[src/rtl/gpr_pkg.sv]
// rtl/gpr_pkg.sv - shared widths, register indices and types for the GPR file
package gpr_pkg;

  localparam int GPR_DATA_W = 32;
  localparam int GPR_ADDR_W = 5;
  localparam int GPR_NUM    = 2 ** GPR_ADDR_W;
  localparam int GPR_OF_REG = 30;
  localparam int GPR_ZERO   = 0;

  typedef logic [GPR_ADDR_W-1:0] gpr_addr_t;
  typedef logic [GPR_DATA_W-1:0] gpr_data_t;

endpackage

[src/rtl/gpr_read_port.sv]
// rtl/gpr_read_port.sv - async read port: $0 forced to zero, optional same-cycle write forwarding
// Forwarding is compiled in only when GPR_WRITE_BYPASS_EN is defined.
module gpr_read_port
  import gpr_pkg::*;
#(
  parameter int DATA_W = GPR_DATA_W,
  parameter int ADDR_W = GPR_ADDR_W
`ifdef GPR_WRITE_BYPASS_EN
  , parameter int OF_REG = GPR_OF_REG
`endif
) (
  input  logic [ADDR_W-1:0] rd_addr_i,
  input  logic [DATA_W-1:0] arr_data_i,
`ifdef GPR_WRITE_BYPASS_EN
  input  logic              we_i,
  input  logic [ADDR_W-1:0] wr_addr_i,
  input  logic [DATA_W-1:0] wr_data_i,
  input  logic              of_wr_en_i,
  input  logic              of_flag_i,
`endif
  output logic [DATA_W-1:0] rd_data_o
);

  localparam logic [ADDR_W-1:0] ZERO_ADDR = ADDR_W'(GPR_ZERO);
`ifdef GPR_WRITE_BYPASS_EN
  localparam logic [ADDR_W-1:0] OF_ADDR = ADDR_W'(OF_REG);
`endif

  always_comb begin
    rd_data_o = arr_data_i;
`ifdef GPR_WRITE_BYPASS_EN
    if (we_i && (wr_addr_i == rd_addr_i)) rd_data_o = wr_data_i;
    // the flag update lands on bit 0 even when the data write is trapped
    if (of_wr_en_i && (rd_addr_i == OF_ADDR)) rd_data_o[0] = of_flag_i;
`endif
    if (rd_addr_i == ZERO_ADDR) rd_data_o = '0;
  end

endmodule

[src/rtl/gpr_regfile.sv]
// rtl/gpr_regfile.sv - 32x32 MIPS GPR file with overflow-trapped writes and flag in $OF_REG[0]
// Define GPR_WRITE_BYPASS_EN to forward same-cycle writes onto both read ports.
module gpr_regfile
  import gpr_pkg::*;
#(
  parameter int DATA_W = GPR_DATA_W,
  parameter int ADDR_W = GPR_ADDR_W,
  parameter int OF_REG = GPR_OF_REG
) (
  input  logic              clk,
  input  logic              rst,
  input  logic              WrEn,
  input  logic              OFWrEn,
  input  logic              OFFlag,
  input  logic [ADDR_W-1:0] RdAddr1,
  input  logic [ADDR_W-1:0] RdAddr2,
  input  logic [ADDR_W-1:0] WrAddr,
  input  logic [DATA_W-1:0] WrData,
  output logic [DATA_W-1:0] RdData1,
  output logic [DATA_W-1:0] RdData2
);

  localparam int NUM = 2 ** ADDR_W;
  localparam logic [ADDR_W-1:0] OF_ADDR = ADDR_W'(OF_REG);

  logic [DATA_W-1:0] regs_q [NUM];
  logic [DATA_W-1:0] regs_d [NUM];
  logic              we;

  assign we = WrEn & ~(OFWrEn & OFFlag);

  // flag update is applied after the data write so it owns bit 0 on a collision
  always_comb begin
    regs_d = regs_q;
    if (we && (WrAddr != '0)) regs_d[WrAddr] = WrData;
    if (OFWrEn) regs_d[OF_ADDR][0] = OFFlag;
    regs_d[0] = '0;
  end

  always_ff @(posedge clk) begin
    if (rst) begin
      for (int i = 0; i < NUM; i++) regs_q[i] <= '0;
    end else begin
      regs_q <= regs_d;
    end
  end

  gpr_read_port #(
    .DATA_W(DATA_W),
    .ADDR_W(ADDR_W)
`ifdef GPR_WRITE_BYPASS_EN
    , .OF_REG(OF_REG)
`endif
  ) u_rd1 (
    .rd_addr_i (RdAddr1),
    .arr_data_i(regs_q[RdAddr1]),
`ifdef GPR_WRITE_BYPASS_EN
    .we_i      (we),
    .wr_addr_i (WrAddr),
    .wr_data_i (WrData),
    .of_wr_en_i(OFWrEn),
    .of_flag_i (OFFlag),
`endif
    .rd_data_o (RdData1)
  );

  gpr_read_port #(
    .DATA_W(DATA_W),
    .ADDR_W(ADDR_W)
`ifdef GPR_WRITE_BYPASS_EN
    , .OF_REG(OF_REG)
`endif
  ) u_rd2 (
    .rd_addr_i (RdAddr2),
    .arr_data_i(regs_q[RdAddr2]),
`ifdef GPR_WRITE_BYPASS_EN
    .we_i      (we),
    .wr_addr_i (WrAddr),
    .wr_data_i (WrData),
    .of_wr_en_i(OFWrEn),
    .of_flag_i (OFFlag),
`endif
    .rd_data_o (RdData2)
  );

endmodule

[config.mk]
export PLATFORM = ihp-sg13g2
export DESIGN_NAME = gpr_regfile
export DESIGN_NICKNAME = d
export VERILOG_FILES = /design/src/rtl/gpr_pkg.sv /design/src/rtl/gpr_read_port.sv /design/src/rtl/gpr_regfile.sv
export SDC_FILE = /design/constraint.sdc
export NUM_CORES = 2
export LEC_CHECK = 0
export BUFFER_PORTS_ARGS = -buffer_cell sg13g2_buf_2
export CORE_MARGIN = 22
export CORE_UTILIZATION = 25
export CTS_BUF_LIST = sg13g2_buf_8
export CTS_CLUSTER_DIAMETER = 60
export DETAILED_ROUTE_END_ITERATION = 16
export GPL_ROUTABILITY_DRIVEN = 1
export HOLD_SLACK_MARGIN = 0.1
export SLEW_MARGIN = 20
export SYNTH_ARGS = -nofsm -noshare
export SYNTH_HDL_FRONTEND = slang
export SYNTH_SLANG_ARGS = --single-unit
[constraint.sdc]
create_clock -name clk -period 3.2 [get_ports clk]
set_input_delay 0.32 -clock clk [delete_from_list [all_inputs] [get_ports clk]]
set_output_delay 0.32 -clock clk [all_outputs]
set_load 0.1 [all_outputs]
==> metrics.md <==
| Metric | Value |
|---|---|
| CTS clk-pin slew, worst paths | `0.03 ns` |
| 1st-iter DRT viols | `4,220` |
| Drt first pass iters | `5` |
| Multi-input logic area | `0.0519 sq mm` |
| Critical path startpoint category | `input pin` |
| Pins over their fanout limit | `1` |
| Worst slew pin tran | `0.789 ns` |
| Share of cells above drive strength 1 | `0.124` |
| Top cells by area, synth | `dfrbpq_1 (44%), mux4_1 (15%), nand2_1 (12%), a21oi_1 (6.9%), mux2_1 (3.7%)` |
| Starting density of the core | `0.250` |
| Post-route DRC | `0` |
| Max reg flops | `992` |
| Synth Register Bits | `992` |
| Post-CTS Setup Inserts | `0` |
| Compound-Gate Fraction of Synth Area | `0.119` |
| CP Max Fanout | `8` |
| VDD IR max | `16.5 mV` |
| DRT antenna net count | `0` |
| Fillers | `29,400` |
| Most flop-heavy register | `regs_q` |
| I/O pins | `116` |
| Tap cell count | `0` |
| DR WL/cell | `42.4 microns` |
| Setup crit end kind | `output pin` |
| Synth area leader | `dfrbpq_1` |
| Total grt overflow | `0` |
| FP Rows | `176` |
| Max-Cap Viols | `0` |
| Total routed wirelength | `319,000 microns` |
| GRT Total Usage | `0.0792` |
| Power Density | `224 mW/mm^2` |
| Multiplexer area fraction after synthesis | `0.187` |
| CP Data Required Time | `2.88 ns` |
| Largest family of logic cells by synthesized area | `multiplexers` |
| Sequential power share | `0.610` |
| Critical Path AT | `2.47 ns` |
| Design Area, Final | `0.124 sq mm` |
| Clock Sinks | `992` |
| Pleak | `20,500 nW` |
| Clk buf depth | `4` |
| Cts hold-fix bufs | `28` |
| Nets | `7,538` |
| Tmin final | `2.79 ns` |
| GP Congestion | `0.504` |
| Switching share of power | `0.184` |
| Non-Filler Instances | `7,529` |
| Flip-flop and latch area | `0.0486 sq mm` |
| H-tree levels | `5` |
| Vias in the first global route | `50,000` |
| Post-Syn Instances | `5,962` |
| Placed Cells | `7,271` |
| Vias after detailed routing | `51,300` |
| Worst clock skew | `0 ns` |
| CTS tree | `built` |
| Worst Setup Path Type | `in -> out` |
| Period utilization | `0.872` |
| Pint | `22.6 mW` |
| Status | `finished with violations` |
| Final core occ | `0.279` |
| PostCTS Resize Cnt | `0` |
| Clock power frac | `0.304` |
| # setup viols final | `0` |
| Comb pwr share | `0.087` |
| Synth warn | `1` |
| Die Y | `710 microns` |
| Die W | `710 microns` |
| Die ar. | `0.504 sq mm` |
| Port Buffers | `115` |
| Max-slew violations | `0` |
| Area share of the largest cell type after synthesis | `0.438` |
| Largest net degree at the start of global routing | `17` |
| Mapped Area | `0.111 sq mm` |
| CTS buffer count | `185` |
| Sw Pwr | `5.11 mW` |
| Biggest registers after layout | `regs_q x992` |
| Wire length of the first global-routing pass | `447,000 microns` |
| Fmax | `358 MHz` |
| Synth-to-Final Area Change | `11.5%` |
| Setup TNS | `0 ns` |
| Core area | `0.443 sq mm` |
| RSZ-0062 raised after global routing | `no` |
| Violated checks | `max-fanout violations` |
| Slew HR | `0.685` |
| XOR/XNOR share of the synthesized area | `0` |
| Antenna violations before repair | `10` |
| Cell variety after synth | `35` |
| Final hold viol count | `0` |
| Sequential-to-total area share from yosys stat | `0.438` |
| Worst setup margin | `0.408 ns` |
| Hold Path Class | `in -> reg` |
| Via/cell ratio | `6.81` |
| Syn avg cell area | `18.6 sq um` |
| Placement-stage cell area | `0.118 sq mm` |
| Simple-gate share of the synthesized area | `0.163` |
| Dpl ws | `0.421 ns` |
| Later-pin clock latency in the skew report | `0.48 ns` |
| Root buf cell | `buf_8` |
| Hpwl dp | `248,000 microns` |
[layout make-up]
class                           instances  share of cell area
Inverter                                5            0.000250
Sequential cell                       992               0.393
Clock buffer                          201              0.0384
Antenna cell                            2           0.0000881
Clock inverter                         27             0.00188
Timing Repair Buffer                 1074              0.0876
Tie cell                              992              0.0583
Multi-Input combinational cell       4236               0.420
[per-stage QoR]
| step | hold WS [ns] | total power, mW |
|---|---|---|
| finish | 0.209 | 27.7 |
| global route | 0.100 | 28.2 |
| CTS | 0.122 | 27.6 |
| detailed placement | 0.302 | 19.4 |
| global placement | 0.295 | 19.4 |
| floorplan | 0.286 | 18.7 |
[worst max-delay path, cell delays in order]
cell and delay [ns]:
buf_2 0.14, buf_2 0.15, buf_2 0.18, buf_1 0.25, buf_1 0.16, and2_1 0.38, a22oi_1 0.32, o21ai_1 0.10
buf_1 0.27, buf_16 0.16
[cells in the mapped netlist]
cell	n
tiehi	1
dfrbpq_1	992
nand2b_2	1
nor3_1	28
a21oi_2	190
mux4_1	437
or2_1	12
nand2b_1	55
nor4_1	1
nand3_1	8
a221oi_1	94
nor3_2	6
buf_1	241
nand4_1	5
o21ai_1	52
nand2_2	217
buf_4	173
inv_1	3
nor2_2	26
buf_8	150
buf_16	28
and4_1	1
a22oi_1	76
nor4_2	2
a21o_1	8
buf_2	136
mux2_1	226
a21oi_1	843
nor2_1	75
nand2_1	1845
and2_1	14
or3_1	1
nor2b_2	3
inv_2	2
nor2b_1	10
[cell usage in the layout, fill, tap and decap left out, drive strengths merged]
master	synthesis	routed
a21o	8	8
a21oi	1033	1033
a221oi	94	94
a22oi	76	76
and2	14	14
and4	1	1
antennanp	0	2
buf	728	1247
dfrbpq	992	992
dlygate4sd3	0	28
inv	5	32
mux2	226	226
mux4	437	437
nand2	2062	2062
nand2b	56	56
nand3	8	8
nand4	5	5
nor2	101	101
nor2b	13	13
nor3	34	34
nor4	3	3
o21ai	52	52
or2	12	12
or3	1	1
tiehi	1	992
[metal layers]
layer	vias up	GRT usage	wire, microns
Metal1	24100	-	-
Metal2	24700	0.180	148000
Metal3	2357	0.135	150000
Metal4	106	0.00425	19000
Metal5	-	0.00131	2170
[final timing paths]
path | start | endpoint | slack, ns | cells past startpoint
worst max-delay path | RdAddr2[1] | RdData2[21] | 0.41 | 10
worst min-delay path | WrData[27] | regs_q[219] | 0.21 | 4
worst max register to register | regs_q[32] | regs_q[32] | 2.60 | 3
worst min register to register | regs_q[116] | regs_q[116] | 0.31 | 2
[power groups by stage]
stage               combinational [mW]  sequential (mW)  clock [mW]
floorplan                         1.66             17.1           0
global placement                  2.31             17.1           0
detailed placement                2.32             17.1           0
CTS                               2.35             16.9        8.31
global route                      2.52             16.9        8.82
finish                            2.40             16.9        8.41
[cells by family (layout without fill, tap and decap cells)]
logic type,after synthesis,count (layout)
AND/OR/NAND/NOR,2310,2310
AO/OA/AOI/OAI,1263,1263
flip-flops,992,992
buffers and inverters,733,1307
multiplexers,663,663
other,1,994
(Power assumes the default switching activity.)
